[src/rtl/cla_pkg.sv]
// Shared constants and types for the 28-bit pipelined carry-lookahead adder.
package cla_pkg;

  localparam int unsigned WIDTH = 28;
  localparam int unsigned GRP   = 4;
  localparam int unsigned NGRP  = 7;

  typedef struct packed {
    logic gp;
    logic gg;
  } grp_pg_t;

endpackage

[src/rtl/pg_group4.sv]
// Bit and group propagate/generate terms for one 4-bit lookahead slice.
module pg_group4 (
  input  logic [3:0] a,
  input  logic [3:0] b,
  output logic [3:0] p,
  output logic [3:0] g,
  output logic       gp,
  output logic       gg
);

  assign p  = a ^ b;
  assign g  = a & b;
  assign gp = &p;
  assign gg = g[3] | (p[3] & g[2]) | (p[3] & p[2] & g[1]) | (p[3] & p[2] & p[1] & g[0]);

endmodule

[src/rtl/cla28_pipe_sum.sv]
// Two-stage pipelined carry-lookahead adder with valid/ready handshake on both sides.
module cla28_pipe_sum #(
  parameter int unsigned WIDTH = cla_pkg::WIDTH,
  parameter int unsigned GRP   = cla_pkg::GRP,
  parameter int unsigned NGRP  = cla_pkg::NGRP
) (
  input  logic             clk,
  input  logic             rst_n,
  input  logic [WIDTH-1:0] A,
  input  logic [WIDTH-1:0] B,
  input  logic             cin,
  input  logic             in_valid,
  output logic             in_ready,
  output logic [WIDTH-1:0] S,
  output logic             cout,
  output logic             ovf,
  output logic             out_valid,
  input  logic             out_ready
);
  import cla_pkg::*;

  logic                  load1, load2;
  logic                  v1, v2;
  logic [WIDTH-1:0]      p_w, g_w, p1, g1;
  grp_pg_t [NGRP-1:0]    grp_w, grp1;
  logic                  cin1;

  logic [NGRP:0]         cg;
  logic [WIDTH-1:0]      c;
  logic                  term, acc;
  logic                  unused_gtop;

  assign load2     = !v2 || out_ready;
  assign load1     = !v1 || load2;
  assign in_ready  = load1;
  assign out_valid = v2;

  for (genvar i = 0; i < NGRP; i++) begin : gen_pg
    logic gp_i, gg_i;
    pg_group4 u_pg (
      .a  (A[i*GRP +: GRP]),
      .b  (B[i*GRP +: GRP]),
      .p  (p_w[i*GRP +: GRP]),
      .g  (g_w[i*GRP +: GRP]),
      .gp (gp_i),
      .gg (gg_i)
    );
    assign grp_w[i] = '{gp: gp_i, gg: gg_i};
  end

  always_ff @(posedge clk or negedge rst_n) begin
    if (!rst_n) begin
      v1   <= 1'b0;
      p1   <= '0;
      g1   <= '0;
      grp1 <= '0;
      cin1 <= 1'b0;
    end else if (load1) begin
      v1 <= in_valid;
      if (in_valid) begin
        p1   <= p_w;
        g1   <= g_w;
        grp1 <= grp_w;
        cin1 <= cin;
      end
    end
  end

  // Each group carry is a flat sum-of-products over all lower groups, so no
  // carry ripples from one group to the next.
  always_comb begin
    cg    = '0;
    term  = 1'b0;
    acc   = 1'b0;
    cg[0] = cin1;
    for (int unsigned k = 0; k < NGRP; k++) begin
      term = cin1;
      for (int unsigned j = 0; j <= k; j++) term = term & grp1[j].gp;
      acc = term;
      for (int unsigned j = 0; j <= k; j++) begin
        term = grp1[j].gg;
        for (int unsigned m = j + 1; m <= k; m++) term = term & grp1[m].gp;
        acc = acc | term;
      end
      cg[k+1] = acc;
    end
  end

  always_comb begin
    c = '0;
    for (int unsigned k = 0; k < NGRP; k++) begin
      c[k*GRP] = cg[k];
      for (int unsigned j = 0; j + 1 < GRP; j++) begin
        c[k*GRP+j+1] = g1[k*GRP+j] | (p1[k*GRP+j] & c[k*GRP+j]);
      end
    end
  end

  // Top generate bit of each group is already folded into its group generate.
  always_comb begin
    unused_gtop = 1'b0;
    for (int unsigned k = 0; k < NGRP; k++) unused_gtop = unused_gtop ^ g1[k*GRP+GRP-1];
  end

  always_ff @(posedge clk or negedge rst_n) begin
    if (!rst_n) begin
      v2   <= 1'b0;
      S    <= '0;
      cout <= 1'b0;
      ovf  <= 1'b0;
    end else if (load2) begin
      v2 <= v1;
      if (v1) begin
        S    <= p1 ^ c;
        cout <= cg[NGRP];
        ovf  <= c[WIDTH-1] ^ cg[NGRP];
      end
    end
  end

endmodule

[config.mk]
export PLATFORM = ihp-sg13g2
export DESIGN_NAME = cla28_pipe_sum
export DESIGN_NICKNAME = d
export VERILOG_FILES = /design/src/rtl/cla_pkg.sv /design/src/rtl/pg_group4.sv /design/src/rtl/cla28_pipe_sum.sv
export SDC_FILE = /design/constraint.sdc
export NUM_CORES = 1
export LEC_CHECK = 0
export ABC_CLOCK_PERIOD_IN_PS = 1200
export BUFFER_PORTS_ARGS = -buffer_cell sg13g2_buf_2
export CAP_MARGIN = 20
export CORE_MARGIN = 30
export CORE_UTILIZATION = 56
export CTS_CLUSTER_SIZE = 5
export DETAILED_ROUTE_END_ITERATION = 16
export PLACE_DENSITY = 0.82
export REMOVE_ABC_BUFFERS = 1
export SLEW_MARGIN = 0
export SYNTH_ARGS = -nofsm -noshare
export SYNTH_HDL_FRONTEND = slang
export SYNTH_SLANG_ARGS = --single-unit
[constraint.sdc]
create_clock -name clk -period 1.2 [get_ports clk]
set_input_delay 0.12 -clock clk [delete_from_list [all_inputs] [get_ports clk]]
set_output_delay 0.12 -clock clk [all_outputs]
set_load 0.01 [all_outputs]
==> key figures, run 1 <==
Setup path
  • Worst setup SP type: flop
  • CP required: 1.41 ns
  • Critical path peak fanout: 3
  • Crit Reg-Reg Startpoint: grp1[0]
  • Worst Path Buf+Inv: 0
  • CP top delay family: compound AO/OA/AOI/OAI gates
  • Crit. End Element: flop
  • WP data arrival: 1.37 ns
  • CP peak stage delay: 0.19 ns
  • Critical Path Source: grp1[0]
  • Setup CP Type: reg -> reg
  • Crit-path cells: a21o_1 > a21o_1 > a21o_1 > a221oi_1 > xnor2_1 > mux2_1
  • Cell at the slowest stage of the critical path: dfrbpq_2
  • Most frequent CP cell: a21o_1

Placed design
  • Post-detail-place hpwl: 14200 microns
  • Pre-CTS setup slack: 0.0497 ns
  • PortBufs: 92
  • Post-DP Area: 0.0101 sq mm
  • Global placer's final weighted congestion: 0.518

Global routing
  • First-pass GRT wire length: 28000 microns
  • Vias in the first global route: 4230
  • Gr usage total: 0.0718
  • Total grt overflow: 0
  • Initial antenna violation count: 0
  • Pin count of the biggest net entering global routing: 17

Final layout
  • Fin util: 0.718
  • Diode count: 0
  • Share of cells above drive strength 1: 0.199
  • Final instance area: 0.0112 sq mm
  • Nets@finish: 772
  • Area grow syn2layout: 26.7%
  • Fillers: 681

Drt
  • Wirelength per Cell: 26.1 microns
  • DRT iter0 DRCs: 206
  • DRT Pass-1 Iters: 5
  • DRC Markers: 0
  • Total wire length: 18500 microns
  • Metal4 layer wire length in the routed design: 732 microns
  • Final ANT Viol Nets: 0
  • Via count: 4330
  • Metal3 WL: 6840 microns
  • Vias per cell: 6.11
  • WL Metal2: 10900 microns

STA
  • Slew margin rel.: 0.912
  • Fmax: 864 MHz
  • Slew Viols, Final: 0
  • Setup slack after layout: 0.0432 ns
  • Crit share post-route: 0.964
  • Final setup fails: 0
  • Post-layout minimum cycle time: 1.16 ns
  • Final Hold Fails: 0
  • Worst slew pin tran: 0.220 ns
  • Layout Skew: 0.00320 ns
  • Hold_ws: 0.0529 ns
  • Pins over their fanout limit: 1
  • Final TNS setup: 0 ns

CTS
  • CTS clk-pin slew, worst paths: 0.03 ns
  • Root buf cell: buf_4
  • Clock buffer depth: 2
  • Latest clock arrival within the worst-skew pair: 0.33 ns
  • H-tree levels: 4
  • CTS tree: built
  • Cts bufs inserted: 17
  • Clk sinks: 96

Pwr
  • Pwr Density: 783 mW/mm^2
  • Max VDD drop: 0.0113 V
  • Leakage: 364 nW

Floorplanning
  • Initial cell density of the core: 0.567
  • Die width: 186 microns
  • Die extent in y: 186 microns
  • Die ar.: 0.0345 sq mm
  • Io pins: 93
  • Core region area: 0.0156 sq mm
  • Rows: 33
  • Tap cell count: 0

Logic synthesis
  • Most common cell in the netlist: dfrbpq_1
  • Post-synthesis compound-gate area fraction: 0.156
  • Post-Syn Area: 0.00886 sq mm
  • Mux contribution to synthesized area: 0.0389
  • Seq cells post-synth: 96
  • Seq/Total Area, Yosys: 0.531
  • Synth Instances: 517
  • Yosys top cell area share: 0.531
  • Synth cell count leaders: 96 x dfrbpq_1, 87 x nand2_1, 78 x o21ai_1
  • Post-synthesis simple-gate area fraction: 0.170
  • Leading area contributor after synthesis: dfrbpq_1
  • Post-synth cell types: 27
  • Primary FF master, synth: dfrbpq_1
  • XOR/XNOR share of the synthesized area: 0.0737
  • Ys Warns: 1
  • Largest family of logic cells by synthesized area: simple AND/OR/NAND/NOR gates
  • Syn_area_per_cell: 17.1 sq um
  • Dominant cells by area after synthesis: dfrbpq_1 53%, o21ai_1 8.0%, nand2_1 7.1%, xor2_1 4.1%, mux2_1 3.9%

Worst hold path
  • Worst Hold Class: in -> async

Run status
  • Outcome: finished with violations
  • Failing checks: max-fanout violations

Job
  • Max-Cap Viols: 0
## worst reg2reg max path: stages (launching register included)
cell	delay, ns
dfrbpq_2	0.19
a21o_1	0.15
a21o_1	0.14
a21o_1	0.15
a221oi_1	0.18
xnor2_1	0.13
mux2_1	0.10
## cells by family after synthesis
logic type,Yosys count
flip-flops,96
buffers and inverters,37
AND/OR/NAND/NOR,180
multiplexers,19
AO/OA/AOI/OAI,140
XOR/XNOR,45
## stage by stage
stage | power [mW] | cells
2_1_floorplan | 6.24 | 496
3_3_place_gp | 6.93 | 644
3_5_place_dp | 7.01 | 644
4_1_cts | 8.83 | 702
5_1_grt | 9.16 | 709
6_report | 8.79 | 709
## where the power goes
group / total, mW / internal, mW / switching [mW]
logic: 1.64 / 0.815 / 0.823
clock network: 1.73 / 1.00 / 0.729
registers: 5.42 / 5.14 / 0.278
## cell type report
cell class / instances / area (sq um) / area share
sequential: 96 / 4710 / 0.419
clock buffer: 17 / 392 / 0.0349
timing repair buffer: 196 / 2140 / 0.191
multi-input combinational: 384 / 3890 / 0.347
inverter: 16 / 87.1 / 0.00776
## final timing paths
path	slack, ns	cells after the start	end
max	0.04	6	S[11]
min	0.05	1	g1[5]
max reg2reg	0.04	6	S[11]
min reg2reg	0.28	2	S[8]
max in group asynchronous	0.77	3	S[25]
min in group clk	0.06	4	grp1[8]
## repair_timing
item / 4_1_cts / 5_1_grt
setup buffers: 0 / 5
hold endpoints to repair: 22 / 1
gates resized for setup: 0 / 3
hold buffers: 41 / 2
endpoints found under the setup margin: 0 / 11
## layout by cell type (no fill, tap or decap), types with 4 or more instances in the layout
master / netlist / layout
buf_2: 16 / 107
dfrbpq_1: 96 / 94
nand2_1: 87 / 86
o21ai_1: 78 / 78
dlygate4sd3_1: 0 / 43
buf_1: 5 / 37
a21oi_1: 34 / 34
nor2_1: 27 / 27
xor2_1: 25 / 25
buf_8: 0 / 24
a21o_1: 21 / 21
xnor2_1: 20 / 20
mux2_1: 19 / 19
inv_1: 16 / 16
nor3_1: 15 / 15
nand3_1: 11 / 11
nand4_1: 9 / 9
and3_1: 6 / 6
or4_1: 6 / 6
and2_1: 5 / 5
nand2b_1: 5 / 5
or2_1: 4 / 4
a21oi_2: 4 / 4
## sequential cells by signal, summed over array words and instances (netlist names)
name and flops:
S 28, p1 28, g1 21, grp1 13
cin1 1, cout 1, out_valid 1, ovf 1
term 1, v1 1
## layer usage
metal | GRT usage | part of all wire | vias to the layer above
Metal5 | 0 | 0 | -
Metal4 | 0.00130 | 0.040 | 0
Metal3 | 0.0963 | 0.37 | 131
Metal2 | 0.202 | 0.59 | 1952
Metal1 | - | - | 2247
(Power assumes the default switching activity.)
==> inputs of run 2 (changes only) <==
--- a/config.mk
+++ b/config.mk
@@ -5,14 +5,14 @@
 export SDC_FILE = /design/constraint.sdc
 export NUM_CORES = 1
 export LEC_CHECK = 0
-export ABC_CLOCK_PERIOD_IN_PS = 1200
+export ABC_CLOCK_PERIOD_IN_PS = 980
 export BUFFER_PORTS_ARGS = -buffer_cell sg13g2_buf_2
 export CAP_MARGIN = 20
 export CORE_MARGIN = 30
-export CORE_UTILIZATION = 56
+export CORE_UTILIZATION = 51
 export CTS_CLUSTER_SIZE = 5
 export DETAILED_ROUTE_END_ITERATION = 16
-export PLACE_DENSITY = 0.82
+export PLACE_DENSITY_LB_ADDON = 0.08
 export REMOVE_ABC_BUFFERS = 1
 export SLEW_MARGIN = 0
 export SYNTH_ARGS = -nofsm -noshare
==> constraint.sdc (replaced) <==
create_clock -name clk -period 0.98 [get_ports clk]
set_input_delay 0.098 -clock clk [delete_from_list [all_inputs] [get_ports clk]]
set_output_delay 0.098 -clock clk [all_outputs]
set_load 0.01 [all_outputs]
==> run 2 against run 1 <==
Against the previous run:
- the flow finishes with violations (max-fanout violations, negative setup slack)
- worst setup slack lost 0.14 ns
- clock-buffer cell count stayed put
- register-to-register slack got worse by 0.14 ns
- non-clock buffer count up 31
- sequential cell count unchanged
- largest cell class unchanged
==> key figures, run 2 (synthesis gave the netlist of run 1 again) <==
STA
  • Final setup fails: 22 (+22)
  • Crit share post-route: 1.10 (+0.135)
  • Fmax: 929 MHz (+7.4%)
  • Hold_ws: 0.00972 ns (-0.0432 ns)
  • Slew margin rel.: 0.917 (+0.00505)
  • Setup slack after layout: -0.0967 ns (-0.140 ns)
  • Final TNS setup: -1.25 ns (-1.25 ns)
  • Layout Skew: 0.00339 ns (+0.000188 ns)
  • Final Hold Fails: 0 (unchanged)
  • Slew Viols, Final: 0 (unchanged)
  • Pins over their fanout limit: 1 (unchanged)
  • Post-layout minimum cycle time: 1.08 ns (-0.0801 ns)
  • Worst slew pin tran: 0.208 ns (-0.0127 ns)
  • RSZ-0062 raised after global routing: true

Final layout
  • Multi-input gate area: 0.00398 sq mm (+2.3%)
  • Area occupied by registers: 0.00472 sq mm (+0.19%)
  • Fin util: 0.691 (-0.0266)
  • Non-Filler Instances: 740 (+4.4%)
  • Fillers: 787 (+16%)
  • Final instance area: 0.0117 sq mm (+4.2%)
  • Nets@finish: 803 (+4.0%)
  • Commonest non-fill, non-tap cell in the layout: buf_2
  • Top Registers: S: 28 flops, p1: 28 flops, g1: 21 flops
  • Most frequent cells in the layout: 120 x buf_2, 89 x dfrbpq_1, 85 x nand2_1
  • Area grow syn2layout: 31.9%
  • Diode count: 0 (unchanged)
  • Share of cells above drive strength 1: 0.245 (+0.0457)

Floorplanning
  • Die ar.: 0.0368 sq mm (+6.6%)
  • Die width: 192 microns (+3.2%)
  • Core region area: 0.0169 sq mm (+8.2%)
  • Die extent in y: 192 microns (+3.2%)
  • Io pins: 93 (unchanged)
  • Rows: 34 (+3.0%)
  • Initial cell density of the core: 0.524 (-0.0428)
  • Tap cell count: 0 (unchanged)

Drt
  • DRT Pass-1 Iters: 4 (-1)
  • Vias per cell: 5.74 (-6.0%)
  • Via count: 4247 (-1.9%)
  • Final ANT Viol Nets: 0 (unchanged)
  • Total wire length: 18100 microns (-1.8%)
  • Wirelength per Cell: 24.5 microns (-6.0%)
  • DRT iter0 DRCs: 189 (-8.3%)
  • DRC Markers: 0 (unchanged)

Setup path
  • Crit. End Element: flop
  • Worst setup SP type: flop
  • CP required: 1.20 ns (-0.21 ns)
  • WP data arrival: 1.29 ns (-0.08 ns)
  • Setup CP Type: reg -> reg
  • Critical path peak fanout: 5 (+2)

Pwr
  • Power, Total: 10.9 mW (+24%)
  • Pwr Density: 933 mW/mm^2 (+19%)
  • Switching power: 2.26 mW (+24%)
  • Leakage: 418 nW (+15%)
  • Max VDD drop: 0.0193 V (+71%)
  • Combinational Power Share: 0.196 (+0.010)
  • Internal: 8.64 mW (+24%)
  • Clock Power Share: 0.196 (about the same)
  • Seq pwr share: 0.608 (-0.009)
  • Sw Ratio: 0.208 (-0.000565)

Global routing
  • Vias in the first global route: 4346 (+2.7%)
  • Pin count of the biggest net entering global routing: 17 (unchanged)
  • Total grt overflow: 0 (unchanged)
  • Gr usage total: 0.0655 (-0.00630)
  • First-pass GRT wire length: 27700 microns (-1.3%)
  • Initial antenna violation count: 0 (unchanged)

Placed design
  • Pre-CTS setup slack: -0.132 ns (-0.181 ns)
  • Inst Count DP: 667 (+3.6%)
  • Global placer's final weighted congestion: 0.539 (+4.0%)
  • PortBufs: 92 (unchanged)
  • Post-detail-place hpwl: 14000 microns (-1.8%)
  • Post-DP Area: 0.0103 sq mm (+1.7%)

Run status
  • Outcome: finished with violations
  • Failing checks: max-fanout violations, negative setup slack

CTS
  • H-tree levels: 4 (unchanged)
  • Clock buffer depth: 2 (unchanged)
  • Latest clock arrival within the worst-skew pair: 0.33 ns (about the same)
  • Clk sinks: 96 (unchanged)
  • Cts bufs inserted: 17 (unchanged)
  • CTS clk-pin slew, worst paths: 0.04 ns (about the same)
  • Root buf cell: buf_4
  • CTS tree: built

Worst hold path
  • Worst Hold Class: in -> reg

Job
  • Max-Cap Viols: 0 (unchanged)
-- run 2: cell count changes in the layout (fill, tap and decap cells not counted), moves of 5 or more --
cell	previous run	this run
a21oi_2	4	13
buf_1	37	47
dfrbpq_2	2	7
buf_2	107	120
a21oi_1	34	25
dfrbpq_1	94	89
-- run 2: power by group through the flow --
stage          clock network, mW  logic [mW]  registers, mW
5_1_grt                     2.31        2.38           6.70
3_3_place_gp                   0        1.91           6.65
2_1_floorplan                  0       0.957           6.68
4_1_cts                     2.18        2.10           6.63
3_5_place_dp                   0        1.95           6.67
6_report                    2.14        2.14           6.63
-- run 2: final timing paths --
path	from	end	slack (ns)	cells after the start
setup / recovery	grp1[1]	S[23]	-0.1	7
hold / removal	B[22]	p1[22]	0.01	3
setup reg to reg	grp1[1]	S[23]	-0.1	7
hold reg to reg	S[24]	S[24]	0.28	2
max in group asynchronous	rst_n	g1[20]	0.23	4
min in group asynchronous	rst_n	p1[8]	0.38	2
-- run 2: layer usage --
metal / vias up / wire [microns] / track usage
Metal5: - / 0 / 0
Metal4: 0 / 307 / 0.000363
Metal3: 62 / 7660 / 0.102
Metal2: 1875 / 10200 / 0.167
Metal1: 2310 / - / -
-- run 2: repair_timing --
action | 4_1_cts | 5_1_grt
setup endpoints to repair | 36 | 70
endpoints found under the hold margin | 23 | 2
pin swaps | 15 | 30
hold buffers | 43 | 2
resized for setup | 13 | 30
setup buffers | 7 | 6
-- run 2: final cells by class --
class	instances	share of cell area
multi-input cells	384	0.341
flip-flops and latches	96	0.403
clock buffers	17	0.0335
inverters	16	0.00745
repair buffers	227	0.215
-- run 2: critical path, stage by stage, from the launching register on --
cell	delay, ns
dfrbpq_2	0.19
buf_1	0.07
nand2_1	0.08
a21o_1	0.14
a21oi_2	0.14
a21oi_2	0.11
or4_1	0.19
nand4_1	0.05
==> inputs of run 3 (changes only) <==
--- a/config.mk
+++ b/config.mk
@@ -5,11 +5,12 @@
 export SDC_FILE = /design/constraint.sdc
 export NUM_CORES = 1
 export LEC_CHECK = 0
+export ABC_AREA = 1
 export ABC_CLOCK_PERIOD_IN_PS = 980
 export BUFFER_PORTS_ARGS = -buffer_cell sg13g2_buf_2
 export CAP_MARGIN = 20
 export CORE_MARGIN = 30
-export CORE_UTILIZATION = 51
+export CORE_UTILIZATION = 50
 export CTS_CLUSTER_SIZE = 5
 export DETAILED_ROUTE_END_ITERATION = 16
 export PLACE_DENSITY_LB_ADDON = 0.08
==> run 3 against run 2 <==
Against the previous run:
- core utilization rose by 2.3 points
- clock power barely moved
- largest cell class unchanged
- sequential power rose by 2%
- the flow still finishes with violations (max-fanout violations, negative setup slack)
- cell count rose by 1.8%
==> key figures, run 3 <==
Floorplanning
  • Die width: 190 microns (-0.98%)
  • Die ar.: 0.0361 sq mm (-2.0%)
  • Core region area: 0.0167 sq mm (-1.5%)
  • Tap cell count: 0 (unchanged)
  • Rows: 34 (unchanged)
  • Die extent in y: 190 microns (-0.98%)
  • Io pins: 93 (unchanged)
  • Initial cell density of the core: 0.507 (-0.0175)

Global routing
  • Metal2 GRT Util: 0.173 (+0.00585)
  • Grt peak-use layer: Metal2
  • Gr usage total: 0.0661 (+0.000569)
  • Pin count of the biggest net entering global routing: 17 (unchanged)
  • Total grt overflow: 0 (unchanged)
  • Metal4 usage: 0.000615 (+0.000252)
  • Initial antenna violation count: 0 (unchanged)
  • First-pass GRT wire length: 27300 microns (-1.4%)
  • Vias in the first global route: 4234 (-2.6%)
  • Metal3 usage: 0.0990 (-0.00261)

STA
  • Final Hold Fails: 0 (unchanged)
  • Pins over their fanout limit: 1 (unchanged)
  • Setup slack after layout: -0.301 ns (-0.205 ns)
  • Worst slew pin tran: 0.234 ns (+0.0268 ns)
  • Hold_ws: 0.0309 ns (+0.0212 ns)
  • Slew margin rel.: 0.907 (-0.0107)
  • Crit share post-route: 1.31 (+0.209)
  • Final setup fails: 22 (unchanged)
  • RSZ-0062 raised after global routing: true
  • Layout Skew: 0.00411 ns (+0.000727 ns)
  • Slew Viols, Final: 0 (unchanged)
  • Post-layout minimum cycle time: 1.28 ns (+0.205 ns)
  • Fmax: 780 MHz (-16%)
  • Final TNS setup: -3.94 ns (-2.69 ns)

Pwr
  • Max VDD drop: 0.00801 V (-59%)
  • Sw Ratio: 0.214 (+0.00674)
  • Seq pwr share: 0.590 (-0.018)
  • Switching power: 2.46 mW (+8.5%)
  • Power, Total: 11.5 mW (+5.1%)
  • Combinational Power Share: 0.222 (+0.026)
  • Pwr Density: 962 mW/mm^2 (+3.2%)
  • Internal: 9.00 mW (+4.2%)
  • Clock Power Share: 0.188 (-0.008)
  • Leakage: 399 nW (-4.7%)

Drt
  • Final ANT Viol Nets: 0 (unchanged)
  • Via count: 4111 (-3.2%)
  • Total wire length: 18200 microns (+0.50%)
  • Wirelength per Cell: 24.2 microns (-1.2%)
  • DRT iter0 DRCs: 176 (-6.9%)
  • Vias per cell: 5.46 (-4.9%)
  • DRC Markers: 0 (unchanged)
  • DRT Pass-1 Iters: 4 (unchanged)

CTS
  • CTS clk-pin slew, worst paths: 0.03 ns (about the same)
  • Clock buffer depth: 2 (unchanged)
  • Clk sinks: 96 (unchanged)
  • H-tree levels: 4 (unchanged)
  • Cts bufs inserted: 17 (unchanged)
  • CTS tree: built
  • Latest clock arrival within the worst-skew pair: 0.33 ns (about the same)
  • Root buf cell: buf_4

Run status
  • Failing checks: max-fanout violations, negative setup slack
  • Outcome: finished with violations

Final layout
  • Top Registers: S: 28 flops, p1: 28 flops, g1: 21 flops
  • Non-Filler Instances: 753 (+1.8%)
  • Share of cells above drive strength 1: 0.297 (+0.0529)
  • Fin util: 0.715 (+0.0231)
  • Most frequent cells in the layout: 112 x buf_2, 94 x dfrbpq_1, 71 x buf_1
  • Diode count: 0 (unchanged)
  • Area grow syn2layout: 41.0%
  • Commonest non-fill, non-tap cell in the layout: buf_2
  • Nets@finish: 816 (+1.6%)

Job
  • Max-Cap Viols: 0 (unchanged)

Setup path
  • Worst setup SP type: flop
  • CP peak stage delay: 0.19 ns (about the same)
  • R2R Setup Slk: -0.30 ns (-0.20 ns)
  • Most frequent CP cell: nand2_2
  • Critical path peak fanout: 3 (-2)
  • CP top delay family: simple AND/OR/NAND/NOR gates
  • WP data arrival: 1.50 ns (+0.21 ns)
  • Crit-path cells: nand2_2 > nand2_2 > nand2_2 > nand2_2 > nand2_2 > nand2_2 > nand2_2 > nand2_2 > nand2_2 > nand2_2 > nand2_2 > nand2_2 > nand2_2 > nand2_2 > nand2_2 > nand2_2 > nand2_2 > nand2_2 > nand2_2 > nand3_1 > nand2_1
  • Worst Path Buf+Inv: 0 (-1)
  • CP required: 1.20 ns (about the same)
  • Crit. End Element: flop
  • Cell at the slowest stage of the critical path: dfrbpq_2
  • Setup CP Type: reg -> reg

Placed design
  • Inst Count DP: 675 (+1.2%)
  • PortBufs: 92 (unchanged)
  • Post-detail-place hpwl: 13600 microns (-2.8%)
  • Global placer's final weighted congestion: 0.527 (-2.2%)

Logic synthesis
  • Yosys top cell area share: 0.557 (+0.0265)
  • Seq/Total Area, Yosys: 0.557 (+0.0265)
  • Leading area contributor after synthesis: dfrbpq_1
  • Synth cell count leaders: 96 x dfrbpq_1, 63 x a21oi_1, 60 x nand2_1
  • Primary FF master, synth: dfrbpq_1
  • Ys Warns: 1 (unchanged)
  • Dominant cells by area after synthesis: dfrbpq_1 56%, a21oi_1 6.8%, nand2_1 5.2%, o21ai_1 3.8%, nor2_1 3.6%
  • Post-synth cell types: 26 (-3.7%)
  • Synth Instances: 499 (-3.5%)
  • Most common cell in the netlist: dfrbpq_1
  • Post-Syn Area: 0.00844 sq mm (-4.8%)
  • Seq cells post-synth: 96 (unchanged)
  • Syn_area_per_cell: 16.9 sq um (-1.3%)

Worst hold path
  • Worst Hold Class: in -> reg
==> run 3: cell count changes after synthesis, moves of 8 or more <==
cell     previous run  this run
a21o_1             21        11
a21oi_1            34        63
buf_1               5        15
buf_2              16         1
inv_1              16        47
mux2_1             19        11
nand2_1            87        60
nand2_2             0        19
nor2_1             27        42
nor3_1             15         4
o21ai_1            78        35
==> run 3: metal layers <==
layer   vias to the layer above  routed length, microns
Metal1                     2231                       -
Metal2                     1802                   10800
Metal3                       76                    7100
Metal4                        2                     311
Metal5                        -                       6
==> run 3: final timing paths <==
check / start / end / depth (start not counted)
min in group asynchronous: rst_n / g1[9] / 2
max in group asynchronous: rst_n / grp1[3] / 3
hold reg to reg: S[13] / S[13] / 2
hold / removal: A[19] / p1[19] / 4
setup reg to reg: grp1[1] / S[27] / 21
setup / recovery: grp1[1] / S[27] / 21
==> run 3: final cells by class <==
cell class	instances	area [sq um]
multi-input combinational	338	3530
inverter	48	265
clock buffer	17	392
fill	751	4750
sequential	96	4710
timing repair buffer	254	3000
==> run 3: cells by family after synthesis <==
logic type / Yosys count / share of synthesized area
AO/OA/AOI/OAI: 115 / 0.130
XOR/XNOR: 39 / 0.0671
buffers and inverters: 65 / 0.0469
flip-flops: 96 / 0.557
multiplexers: 12 / 0.0260
AND/OR/NAND/NOR: 172 / 0.173
==> run 3: per-stage QoR <==
| stage | setup WS [ns] | area, sq um |
|---|---|---|
| CTS | -0.299 | 11300 |
| finish | -0.301 | 11900 |
| detailed placement | -0.333 | 10000 |
| floorplan | -1.68 | 8310 |
| global route | -0.405 | 11900 |
| global placement | -0.287 | 10000 |
==> run 3: power groups by stage <==
stage	combinational [mW]	sequential (mW)	clock, mW
final	2.54	6.76	2.16
after global routing	2.82	6.83	2.34
after CTS	2.34	6.76	2.21
after detailed placement	2.16	6.80	0
after global placement	2.11	6.78	0
after floorplan	1.01	6.82	0
==> run 3: worst register-to-register path, stage delays in order, from the launching register on <==
cell,delay [ns]
dfrbpq_2,0.19
nand2_2,0.04
nand2_2,0.06
nand2_2,0.04
nand2_2,0.05
nand2_2,0.03
nand2_2,0.05
nand2_2,0.04
nand2_2,0.05
nand2_2,0.04
nand2_2,0.06
nand2_2,0.04
nand2_2,0.07
nand2_2,0.04
nand2_2,0.05
nand2_2,0.04
nand2_2,0.05
nand2_2,0.05
nand2_2,0.06
nand2_2,0.03
nand3_1,0.06
nand2_1,0.03
==> run 3: repair_timing <==
item	in CTS	in global routing
setup endpoints to repair	40	64
pin swaps	4	14
hold buffers	42	0
hold endpoints to repair	23	0
setup buffers	13	13
resized for setup	14	88
gates cloned	0	0
